File: src/rtl/tmds_decoder.sv
// TMDS channel decoder: control, video and TERC4 symbols tracked by a period FSM.
// Define TMDS_DECODER_ERR_CNT_EN to build the saturating symbol-error counter.
module tmds_decoder #(
  parameter int PREAMBLE_LEN = 8
) (
  input  logic        tmds_clk,
  input  logic        rst,
  input  logic [9:0]  symbol,
  input  logic [1:0]  tmds_channel_num,
  input  logic [3:0]  ctl_in,
  output logic [7:0]  data,
  output logic [3:0]  aux_data,
  output logic [1:0]  ctrl_data,
  output logic [1:0]  period_type,
  output logic        guard,
  output logic        data_valid,
  output logic        sym_err,
  output logic [15:0] err_count
);

  typedef enum logic [2:0] {CTRL, GUARD_V, GUARD_D, VIDEO, ISLAND} state_t;

  localparam logic [1:0] PT_CTRL   = 2'b00;
  localparam logic [1:0] PT_ISLAND = 2'b01;
  localparam logic [1:0] PT_VIDEO  = 2'b10;

  state_t      state;
  logic [3:0]  pre_cnt;
  logic        pre_island;

  logic        is_ctrl;
  logic [1:0]  ctrl_code;
  logic        terc4_ok;
  logic [3:0]  terc4_nib;
  logic [7:0]  q;
  logic [7:0]  vbyte;
  logic        is_g12;
  logic        is_vguard;
  logic        is_dguard;
  logic        isl_guard;
  logic        armed_v;
  logic        armed_d;
  logic        illegal;

  always_comb begin
    is_ctrl   = 1'b1;
    ctrl_code = 2'b00;
    case (symbol)
      10'b1101010100: ctrl_code = 2'b00;
      10'b0010101011: ctrl_code = 2'b01;
      10'b0101010100: ctrl_code = 2'b10;
      10'b1010101011: ctrl_code = 2'b11;
      default:        is_ctrl   = 1'b0;
    endcase

    terc4_ok  = 1'b1;
    terc4_nib = 4'h0;
    case (symbol)
      10'b1010011100: terc4_nib = 4'h0;
      10'b1001100011: terc4_nib = 4'h1;
      10'b1011100100: terc4_nib = 4'h2;
      10'b1011100010: terc4_nib = 4'h3;
      10'b0101110001: terc4_nib = 4'h4;
      10'b0100011110: terc4_nib = 4'h5;
      10'b0110001110: terc4_nib = 4'h6;
      10'b0100111100: terc4_nib = 4'h7;
      10'b1011001100: terc4_nib = 4'h8;
      10'b0100111001: terc4_nib = 4'h9;
      10'b0110011100: terc4_nib = 4'hA;
      10'b1011000110: terc4_nib = 4'hB;
      10'b1010001110: terc4_nib = 4'hC;
      10'b1001110001: terc4_nib = 4'hD;
      10'b0101100011: terc4_nib = 4'hE;
      10'b1011000011: terc4_nib = 4'hF;
      default:        terc4_ok  = 1'b0;
    endcase

    q        = symbol[9] ? ~symbol[7:0] : symbol[7:0];
    vbyte    = '0;
    vbyte[0] = q[0];
    for (int i = 1; i < 8; i++) begin
      vbyte[i] = symbol[8] ? (q[i] ^ q[i-1]) : ~(q[i] ^ q[i-1]);
    end
  end

  // Channel 1 shares the 0100110011 guard between video and island; arming type disambiguates.
  always_comb begin
    is_g12    = (symbol == 10'b0100110011);
    is_vguard = (tmds_channel_num == 2'd1) ? is_g12 : (symbol == 10'b1011001100);
    is_dguard = (tmds_channel_num == 2'd0) ? (terc4_ok && (terc4_nib[3:2] == 2'b11)) : is_g12;
    isl_guard = is_g12 && (tmds_channel_num != 2'd0);
    armed_v   = !pre_island && (int'(pre_cnt) >= PREAMBLE_LEN);
    armed_d   =  pre_island && (int'(pre_cnt) >= PREAMBLE_LEN);

    illegal = 1'b0;
    case (state)
      CTRL:    illegal = !is_ctrl && !(armed_v && is_vguard) && !(armed_d && is_dguard);
      GUARD_V: illegal = !is_vguard;
      GUARD_D: illegal = !is_dguard;
      VIDEO:   illegal = 1'b0;
      ISLAND:  illegal = !is_ctrl && !isl_guard && !terc4_ok;
      default: illegal = 1'b0;
    endcase
  end

  always_ff @(posedge tmds_clk) begin
    if (rst) begin
      state       <= CTRL;
      pre_cnt     <= '0;
      pre_island  <= 1'b0;
      data        <= '0;
      aux_data    <= '0;
      ctrl_data   <= '0;
      period_type <= PT_CTRL;
      guard       <= 1'b0;
      data_valid  <= 1'b0;
      sym_err     <= 1'b0;
    end else begin
      guard      <= 1'b0;
      data_valid <= 1'b0;
      sym_err    <= illegal;
      pre_cnt    <= '0;
      if (is_ctrl) ctrl_data <= ctrl_code;

      case (state)
        CTRL: begin
          period_type <= PT_CTRL;
          if (is_ctrl) begin
            // A preamble run restarts at 1 when the pattern switches between video and island.
            if (ctl_in == 4'b0001 || ctl_in == 4'b0101) begin
              pre_island <= ctl_in[2];
              if (pre_cnt != 4'd0 && pre_island == ctl_in[2])
                pre_cnt <= (pre_cnt == 4'hF) ? 4'hF : pre_cnt + 4'd1;
              else
                pre_cnt <= 4'd1;
            end
          end else if (armed_v && is_vguard) begin
            state       <= GUARD_V;
            guard       <= 1'b1;
            period_type <= PT_VIDEO;
          end else if (armed_d && is_dguard) begin
            state       <= GUARD_D;
            guard       <= 1'b1;
            period_type <= PT_ISLAND;
          end
        end
        GUARD_V: begin
          if (is_vguard) begin
            state       <= VIDEO;
            guard       <= 1'b1;
            period_type <= PT_VIDEO;
          end else begin
            state       <= CTRL;
            period_type <= PT_CTRL;
          end
        end
        GUARD_D: begin
          if (is_dguard) begin
            state       <= ISLAND;
            guard       <= 1'b1;
            period_type <= PT_ISLAND;
          end else begin
            state       <= CTRL;
            period_type <= PT_CTRL;
          end
        end
        VIDEO: begin
          if (is_ctrl) begin
            state       <= CTRL;
            period_type <= PT_CTRL;
          end else begin
            data        <= vbyte;
            data_valid  <= 1'b1;
            period_type <= PT_VIDEO;
          end
        end
        ISLAND: begin
          period_type <= PT_ISLAND;
          if (is_ctrl) begin
            state       <= CTRL;
            period_type <= PT_CTRL;
          end else if (isl_guard) begin
            guard <= 1'b1;
          end else if (terc4_ok) begin
            aux_data   <= terc4_nib;
            data_valid <= 1'b1;
          end
        end
        default: begin
          state       <= CTRL;
          period_type <= PT_CTRL;
        end
      endcase
    end
  end

`ifdef TMDS_DECODER_ERR_CNT_EN
  always_ff @(posedge tmds_clk) begin
    if (rst)
      err_count <= '0;
    else if (illegal && err_count != 16'hFFFF)
      err_count <= err_count + 16'd1;
  end
`else
  assign err_count = '0;
`endif

endmodule

File: config.mk
export PLATFORM = asap7
export DESIGN_NAME = tmds_decoder
export DESIGN_NICKNAME = d
export VERILOG_FILES = /design/src/rtl/tmds_decoder.sv
export SDC_FILE = /design/constraint.sdc
export NUM_CORES = 1
export LEC_CHECK = 0
export ABC_AREA = 1
export ABC_CLOCK_PERIOD_IN_PS = 390
export BUFFER_PORTS_ARGS = -buffer_cell BUFx2_ASAP7_75t_R
export CORE_MARGIN = 0.5
export CORE_UTILIZATION = 35
export CORNER = BC
export DETAILED_ROUTE_END_ITERATION = 8
export HOLD_SLACK_MARGIN = 3.0
export PLACE_DENSITY = 0.56
export SLEW_MARGIN = 20
export SYNTH_ARGS = -nofsm -noshare
export SYNTH_HDL_FRONTEND = slang
export SYNTH_SLANG_ARGS = --single-unit
File: constraint.sdc
# times in ps, capacitances in fF
create_clock -name tmds_clk -period 390 [get_ports tmds_clk]
set_clock_uncertainty 20 [all_clocks]
set_input_delay 39 -clock tmds_clk [delete_from_list [all_inputs] [get_ports tmds_clk]]
set_output_delay 39 -clock tmds_clk [all_outputs]
set_load 2 [all_outputs]
==> results_dict.tcl, run 1 <==
set metrics [dict create \
    synth-seq-cells 27 \
    drt_first_pass_iters 2 \
    cap_violations 0 \
    clk_pin_slew_ps 40 \
    clockBufferDepth 2 \
    drt_iter0_drc 33 \
    setup.worst_path.start_class "flip-flop" \
    grt_max_degree 17 \
    ys_seq_area_share_pct 23.02 \
    slew_headroom_pct 74.52 \
    crit_buf_inv 2 \
    ys_types 32 \
    grt.total_usage_pct 6.459 \
    finalCritPeriodShare_pct 57.52 \
    numCtsBuffers 3 \
    synth_cells 300 \
    diodes 0 \
    path_common_cell "INVx1" \
    die_w_um 10.89 \
    synth_comb_area_leader "simple AND/OR/NAND/NOR gates" \
    path_class "reg -> reg" \
    syn_avg_cell_area_um2 0.1140 \
    dp_hpwl_um 498.2 \
    portBuffers 36 \
    yosys-top-cells-area "DFFHQNx1 23%, NOR2x1 8.4%, INVx1 6.8%" \
    yosysMostFrequentCell "INVx1" \
    finish.instance_area_um2 38.65 \
    crit_path_end_kind "flip-flop" \
    synth_fa_ha_area_share_pct 0 \
    slowest_stage "DFFHQNx1" \
    cts_max_level 1 \
    grt_pass1_vias 2243 \
    crit_family "buffers and inverters" \
    hold_violations 0 \
    powerDensity_nw_per_um2 5971 \
    place_area_um2 37.85 \
    vias 2239 \
    synth_xor_xnor_area_share_pct 5.627 \
    yosys.area_share.simple_pct 38.79 \
    power_leakage_nw 24.63 \
    status "complete, no violations" \
    cts_root_buffer "BUFx2" \
    synth_compound_area_share_pct 19.22 \
    synth_largest_area_cell "DFFHQNx1" \
    grt-ovfl-total 0 \
    tns_ps 0 \
    dieArea_um2 118.5 \
    cts_sinks 27 \
    rows 36 \
    io_pins 53 \
    yosysWarnings 1 \
    drt-total-wl_um 577 \
    post_cts_resized 0 \
    finalMaxSlewViolations 0 \
    wl_per_cell_um 1.414 \
    grt_setup_unrepaired "false" \
    die-height_um 10.89 \
    syn_area_um2 34.21 \
    vias_per_cell 5.488 \
    start_util_pct 35.81 \
    worst_pin_slew_ps 81.53 \
    cp.arrival_ps 233 \
    fillers 546 \
    hold_path_class "in -> reg" \
    async_flop_share_pct 0 \
    critPathMaxFanout 11 \
    area_growth_pct 13.00 \
    period_minus_slack_ps 224.3 \
    ir_worst_vdd_v 0.001531 \
    drive_above_1_share_pct 35.12 \
    cts_tree "done" \
    antenna_left 0 \
    gp_congestion 0.5230 \
    setup_violations 0 \
    synth_commonest_cells "53 x INVx1, 33 x NOR2x1, 27 x DFFHQNx1" \
    cp_cell_sequence "INVx1, AND3x1, AND2x2, INVx1, AOI21x1" \
    yosys.area.top_type_share_pct 23.02 \
    fp.coreArea_um2 95.53 \
    final_net_count 355 \
    drc 0 \
    synth-main-ff-cell "DFFHQNx1" \
    crit_path_max_incr_delay_ps 60 \
    fmaxAchievable_mhz 4458 \
    crit_required_ps 399 \
    clk_latency_ps 40 \
    grt_pass1_wl_mm 1.011 \
]
==> per-layer routing <==
layer / vias up / share of wire (%) / global-route usage (%) / routed length [µm]
M3: 89 / 48 / 12.70 / 275
M4: 31 / 5.4 / 1.641 / 31
M7: - / 0 / 0 / 0
M2: 1159 / 44 / 15.37 / 252
M1: 960 / - / - / -
M6: 0 / 0 / 0 / 0
M5: 0 / 3.1 / 1.665 / 18
==> state kept, by name, indices dropped and copies added, names as in the netlist <==
signal,flops
period_type,2
pre_cnt,4
aux_data,4
data,8
sym_err,1
state,3
ctrl_data,2
pre_island,1
guard,1
data_valid,1
==> tightest hold or removal path: stages <==
cell	delay (ps)
BUFx2	10
BUFx2	13
OA211x2	21
==> cell usage in the layout (no fill, tap or decap), drive strengths merged <==
cell type | synthesis | routed
OR5 | 1 | 1
OAI21 | 16 | 16
INV | 60 | 60
NAND3 | 4 | 4
DFFHQN | 27 | 27
NOR2 | 47 | 47
OR4 | 4 | 4
OR3 | 1 | 1
OA211 | 1 | 1
AOI21 | 18 | 18
AO21 | 14 | 14
AOI211 | 2 | 2
AND2 | 18 | 18
BUF | 21 | 42
AND3 | 8 | 8
XOR2 | 11 | 11
NAND2 | 33 | 33
NOR3 | 3 | 3
OA21 | 9 | 9
XNOR2 | 1 | 1
TIELO | 1 | 16
==> path summary, 6_finish.rpt <==
check	slack (ps)	cells past startpoint	startpoint	endpoint
worst max-delay path	166	5	state[0]	data_valid
worst min-delay path	10	3	ctl_in[2]	pre_island
worst max register to register	166	5	state[0]	data_valid
worst min register to register	18	1	data[2]	data[2]
==> report_power, final <==
group	internal [mW]	switching, mW	leakage [nW]
registers	0.104	0.0000788	4.44
clock network	0.0450	0.0372	0.587
logic	0.0182	0.0264	19.6
==> cell type report <==
| type | count | area (µm²) | area share, % |
|---|---|---|---|
| clock buffer | 4 | 0.6561 | 1.697 |
| tap | 72 | 2.100 | 5.432 |
| sequential | 27 | 7.873 | 20.37 |
| inverter | 60 | 2.785 | 7.205 |
| multi-input combinational | 191 | 21.77 | 56.32 |
| timing repair buffer | 38 | 2.770 | 7.167 |
| tie | 16 | 0.6998 | 1.811 |
==> cells by family after synthesis <==
kind of cell           after synthesis
buffers and inverters               81
flip-flops                          27
AND/OR/NAND/NOR                    119
other                                1
AO/OA/AOI/OAI                       60
XOR/XNOR                            12
==> repair_timing <==
| action | 4_1_cts | 5_1_grt |
|---|---|---|
| endpoints found under the hold margin | 5 | 0 |
| setup buffers | 0 | 0 |
| hold buffers | 2 | 0 |
| setup endpoints to repair | 0 | 0 |
==> per-stage QoR <==
stage	std cells	util (%)	total power, mW	hold slack, ps	worst slack [ps]
floorplan	315	-	0.1468	15.12	166.4
global placement	402	39.62	0.1525	16.15	126.6
detailed placement	402	39.62	0.1523	16.25	127.0
CTS	408	40.46	0.2320	9.381	165.8
global route	408	40.46	0.2369	8.390	158.3
finish	408	40.46	0.2308	10.04	165.7
No activity file was read; power rests on OpenSTA's default activity.
==> run 2, diff against run 1 <==
- ABC_CLOCK_PERIOD_IN_PS: 390 -> 180
- PLACE_DENSITY: 0.56 -> 0.58
- clock period: 390 -> 180 ps (I/O delays scaled with it)
==> run 2 against run 1 <==
The run now ends with setup timing unresolved. Worst hold slack lost 5.3 ps. Flip-flop and latch count is the same. Largest power group unchanged. Critical endpoint is now pre_cnt[3]. Power rose by 120%. Routed wire length rose by 6.6%. Maximum frequency up 20%. First-iteration DRC count down 39%. Critical path type unchanged. Die area unchanged. Register-to-register slack got worse by 170 ps. Combinational power increased to 2.6 times the previous value. Clock power rose by 110%. Non-clock buffer count increased by 53. Global-route usage increased by 0.15 points.
==> results_dict.tcl, run 2 (same netlist as run 1, synthesis figures left out) <==
set metrics [dict create \
    drt_first_pass_iters 2 \
    cts_max_level 1 \
    path_class "reg -> reg" \
    clk_latency_ps 39 \
    diodes 0 \
    grt-ovfl-total 0 \
    vias_per_cell 5.219 \
    area_growth_pct 28.22 \
    place_area_um2 42.12 \
    seqCellArea_um2 7.873 \
    drc 0 \
    clockBufferDepth 2 \
    drive_above_1_share_pct 47.18 \
    grt_pass1_vias 2426 \
    grt_setup_unrepaired "true" \
    setup_violations 8 \
    mostFrequentLayoutCells "49 x BUFx2, 46 x INVx1, 44 x BUFx3" \
    fp.coreArea_um2 95.53 \
    finalMaxSlewViolations 0 \
    critPathMaxFanout 3 \
    finish.instance_area_um2 43.86 \
    rows 36 \
    rr_endpoint "pre_cnt[3]" \
    top_register "data" \
    cp_cell_sequence "NAND2x1, OR5x1, AO21x2, OR4x1, AOI21x1" \
    start_util_pct 35.81 \
    finalCritPeriodShare_pct 103.5 \
    vias 2411 \
    reg_top3 "data x8, aux_data x4, pre_cnt x4" \
    layout_commonest_cell "BUFx2" \
    grt.total_usage_pct 6.606 \
    cts_tree "done" \
    power_leakage_nw 30.60 \
    drt_iter0_drc 20 \
    holdPathStages 5 \
    crit_required_ps 189 \
    p_total_mw 0.5140 \
    wl_m4_um 26 \
    hold_violations 0 \
    antenna_left 0 \
    pre_cts_ws_ps -37.10 \
    cts_sinks 27 \
    grt_max_degree 17 \
    violations "setup timing" \
    cap_violations 0 \
    worst_pin_slew_ps 44.33 \
    slew_headroom_pct 86.15 \
    portBuffers 36 \
    crit_family "simple AND/OR/NAND/NOR gates" \
    tns_ps -23.51 \
    wl_per_cell_um 1.331 \
    r2r_cells 5 \
    dieArea_um2 118.5 \
    status "finished, violations left" \
    die-height_um 10.89 \
    m2_length_um 262 \
    hold_slack_ps 4.733 \
    numCtsBuffers 3 \
    ir_worst_vdd_v 0.003836 \
    crit_buf_inv 0 \
    fillers 531 \
    crit_path_end_kind "flip-flop" \
    io_pins 53 \
    period_minus_slack_ps 186.3 \
    worst_slack_ps -6.298 \
    final_net_count 409 \
    r2r-start "state[2]" \
    hp-start "symbol[1]" \
    dr_wl_m3_um 308 \
    cp.arrival_ps 196 \
    hold_path_end "data[2]" \
    die_w_um 10.89 \
    crit_path_max_incr_delay_ps 46 \
    reg2reg_slack_ps -6 \
    hold_path_class "in -> reg" \
    slowest_stage "DFFHQNx1" \
    powerDensity_nw_per_um2 11720 \
    setup.worst_path.start_class "flip-flop" \
    fmaxAchievable_mhz 5368 \
    clk_pin_slew_ps 38 \
    drt-total-wl_um 615 \
    gp_congestion 0.5253 \
    multiInputGateArea_um2 22.28 \
    dp_hpwl_um 522.1 \
    largest_reg_flops 8 \
    grt_pass1_wl_mm 1.035 \
    cts_root_buffer "BUFx2" \
]
-- run 2: timing repair --
| item | 4_1_cts | 5_1_grt |
|---|---|---|
| pin swaps | 4 | 8 |
| hold buffers | 10 | 1 |
| endpoints found under the hold margin | 17 | 1 |
| cloned | 0 | 1 |
| endpoints found under the setup margin | 12 | 14 |
| resized for setup | 4 | 2 |
| setup buffers | 1 | 0 |
-- run 2: worst reg2reg max path, stage by stage (launching register included) --
cell,delay [ps]
DFFHQNx1,46
NAND2x1,10
OR5x1,32
AO21x2,21
OR4x1,35
AOI21x1,13
-- run 2: routing by layer --
| metal | GRT usage, % | share of wire, % |
|---|---|---|
| M6 | 0 | 0 |
| M2 | 14.86 | 43 |
| M7 | 0 | 0 |
| M5 | 1.630 | 2.9 |
| M4 | 1.574 | 4.2 |
| M3 | 13.83 | 50 |
-- run 2: final cells by class --
type / instances / area share [%]
clock buffer: 4 / 1.496
sequential: 27 / 17.95
tap: 72 / 4.787
multi-input combinational: 192 / 50.80
inverter: 60 / 6.616
timing repair buffer: 91 / 16.76
tie: 16 / 1.596
-- run 2: worst max path at each step --
stage	from	end	slack (ps)	cells after the start
after global routing	state[2]	pre_cnt[3]	-9	5
after CTS	state[2]	pre_cnt[3]	-6	5
after floorplan	symbol[8]	aux_data[0]	-22	12
after detailed placement	symbol[6]	aux_data[0]	-37	12
after global placement	symbol[6]	aux_data[0]	-34	12
final	state[2]	pre_cnt[3]	-6	5
-- run 2: power breakdown --
group | leakage [nW] | switching (mW) | internal, mW | total (mW)
Sequential | 4.44 | 0.000176 | 0.225 | 0.225
Clock | 0.587 | 0.0767 | 0.0974 | 0.174
Combinational | 25.6 | 0.0618 | 0.0527 | 0.115
Total | 30.6 | 0.139 | 0.375 | 0.514
-- run 2: per-stage QoR --
step,instances,util [%]
floorplan,315,-
global placement,446,44.09
detailed placement,446,44.09
CTS,461,45.79
global route,462,45.91
finish,462,45.91
==> run 3, diff against run 2 <==
- PLACE_DENSITY: 0.58 -> 0.61
==> run 3 against run 2 <==
The run still ends with setup timing unresolved. Power grew 0.40%. Clock-buffer cell count is the same. Clock power is essentially flat. Design area grew 0.33%. Largest cell class unchanged. Largest power group unchanged.
==> results_dict.tcl, run 3 (same netlist as run 1, synthesis figures left out) <==
set metrics [dict create \
    status "finished, violations left" \
    violations "setup timing" \
    portBuffers 36 \
    antenna_left 0 \
    tns_ps -22.33 \
    period_minus_slack_ps 187.0 \
    worst_slack_ps -7.015 \
    drive_above_1_share_pct 47.57 \
    vias 2514 \
    die-height_um 10.89 \
    crit_required_ps 192 \
    hold_slack_ps 1.013 \
    final_net_count 410 \
    layout_commonest_cell "BUFx2" \
    start_util_pct 35.81 \
    largest_reg_flops 8 \
    mostFrequentLayoutCells "50 x BUFx2, 46 x INVx1, 45 x BUFx3" \
    r2r_cells 5 \
    crit_path_end_kind "flip-flop" \
    power_leakage_nw 30.64 \
    cts_sinks 27 \
    crit_path_max_incr_delay_ps 51 \
    drt_iter0_drc 22 \
    critPathMaxFanout 3 \
    vias_per_cell 5.430 \
    cts_root_buffer "BUFx2" \
    rows 36 \
    die_w_um 10.89 \
    clk_latency_ps 40 \
    drc 0 \
    holdPathStages 5 \
    finalCritPeriodShare_pct 103.9 \
    drt-total-wl_um 623 \
    cts_tree "done" \
    reg_top3 "data x8, aux_data x4, pre_cnt x4" \
    slew_headroom_pct 86.18 \
    fp.coreArea_um2 95.53 \
    reg2reg_slack_ps -7 \
    path_class "reg -> reg" \
    drt_first_pass_iters 3 \
    slowest_stage "DFFHQNx1" \
    place_area_um2 42.15 \
    worst_pin_slew_ps 44.21 \
    numCtsBuffers 3 \
    hold_path_class "in -> reg" \
    clk_pin_slew_ps 39 \
    powerDensity_nw_per_um2 11730 \
    r2r-start "state[0]" \
    fmaxAchievable_mhz 5347 \
    ir_worst_vdd_v 0.003303 \
    setup.worst_path.start_class "flip-flop" \
    dp_hpwl_um 528.4 \
    hold_path_end "pre_cnt[0]" \
    cts_max_level 1 \
    cp_cell_sequence "INVx2, OR5x1, AO21x2, OR4x1, AOI21x1" \
    cap_violations 0 \
    cp.arrival_ps 199 \
    dieArea_um2 118.5 \
    io_pins 53 \
    finalMaxSlewViolations 0 \
    grt_setup_unrepaired "true" \
    grt.total_usage_pct 6.763 \
    gp_congestion 0.5202 \
    diodes 0 \
    hold_violations 0 \
    cts_setup_buffers 0 \
    rr_endpoint "pre_cnt[3]" \
    grt_max_degree 17 \
    setup_violations 8 \
    clockBufferDepth 2 \
    area_growth_pct 28.64 \
    grt-ovfl-total 0 \
    grt_pass1_wl_mm 1.065 \
    wl_per_cell_um 1.346 \
    cp-startpoint "state[0]" \
    finish.instance_area_um2 44.00 \
    hp-start "ctl_in[3]" \
    grt_pass1_vias 2482 \
    top_register "data" \
]
[run 3: cell count changes in the layout (fill, tap and decap cells not counted)]
cell and delta:
BUFx3 +1, AND3x4 +1, INVx3 -1, AND3x1 -1
BUFx2 +1, INVx4 +1, BUFx6f -1
[run 3: worst max-delay path by stage]
stage,end,slack [ps],cells after the start
2_1_floorplan,aux_data[0],-22,12
3_3_place_gp,aux_data[0],-36,12
3_5_place_dp,aux_data[0],-37,12
4_1_cts,pre_cnt[3],-8,5
5_1_grt,pre_cnt[3],-11,5
6_report,pre_cnt[3],-7,5
[run 3: final cells by class]
| cell class | count | area, µm² |
|---|---|---|
| Multi-Input combinational cell | 192 | 22.39 |
| Tie cell | 16 | 0.6998 |
| Timing Repair Buffer | 92 | 7.363 |
| Tap cell | 72 | 2.100 |
| Fill cell | 546 | 51.53 |
| Clock buffer | 4 | 0.6561 |
| Sequential cell | 27 | 7.873 |
| Inverter | 60 | 2.916 |
[run 3: stage by stage]
| stage | setup WS, ps | power [mW] | utilization (%) | std cells |
|---|---|---|---|---|
| 2_1_floorplan | -21.99 | 0.3189 | - | 315 |
| 5_1_grt | -10.89 | 0.5315 | 46.06 | 463 |
| 4_1_cts | -7.541 | 0.5220 | 45.76 | 463 |
| 3_5_place_dp | -37.31 | 0.3445 | 44.12 | 447 |
| 6_report | -7.015 | 0.5160 | 46.06 | 463 |
| 3_3_place_gp | -35.51 | 0.3442 | 44.12 | 447 |
[run 3: worst max-delay path: cells and delay by family, from the launching register on]
kind                   cells  cell delay [ps]
flip-flops                 1               51
AND/OR/NAND/NOR            2               66
AO/OA/AOI/OAI              2               33
buffers and inverters      1                8
[run 3: report_power, final]
group	internal, mW	switching (mW)
clock	0.0975	0.0780
combinational	0.0529	0.0623
sequential	0.225	0.000177
[run 3: layer usage]
metal,up-vias,track usage [%],routed length (µm)
M7,-,0,0
M6,0,0,0
M5,0,1.561,18
M4,33,1.373,36
M3,91,13.98,312
M2,1319,15.76,256
M1,1071,-,-
[run 3: timing repair]
item | in CTS | in global routing
pin swaps | 4 | 11
hold buffers | 12 | 0
endpoints found under the setup margin | 13 | 17
cloned | 0 | 1
resized for setup | 2 | 7
hold endpoints to repair | 16 | 0
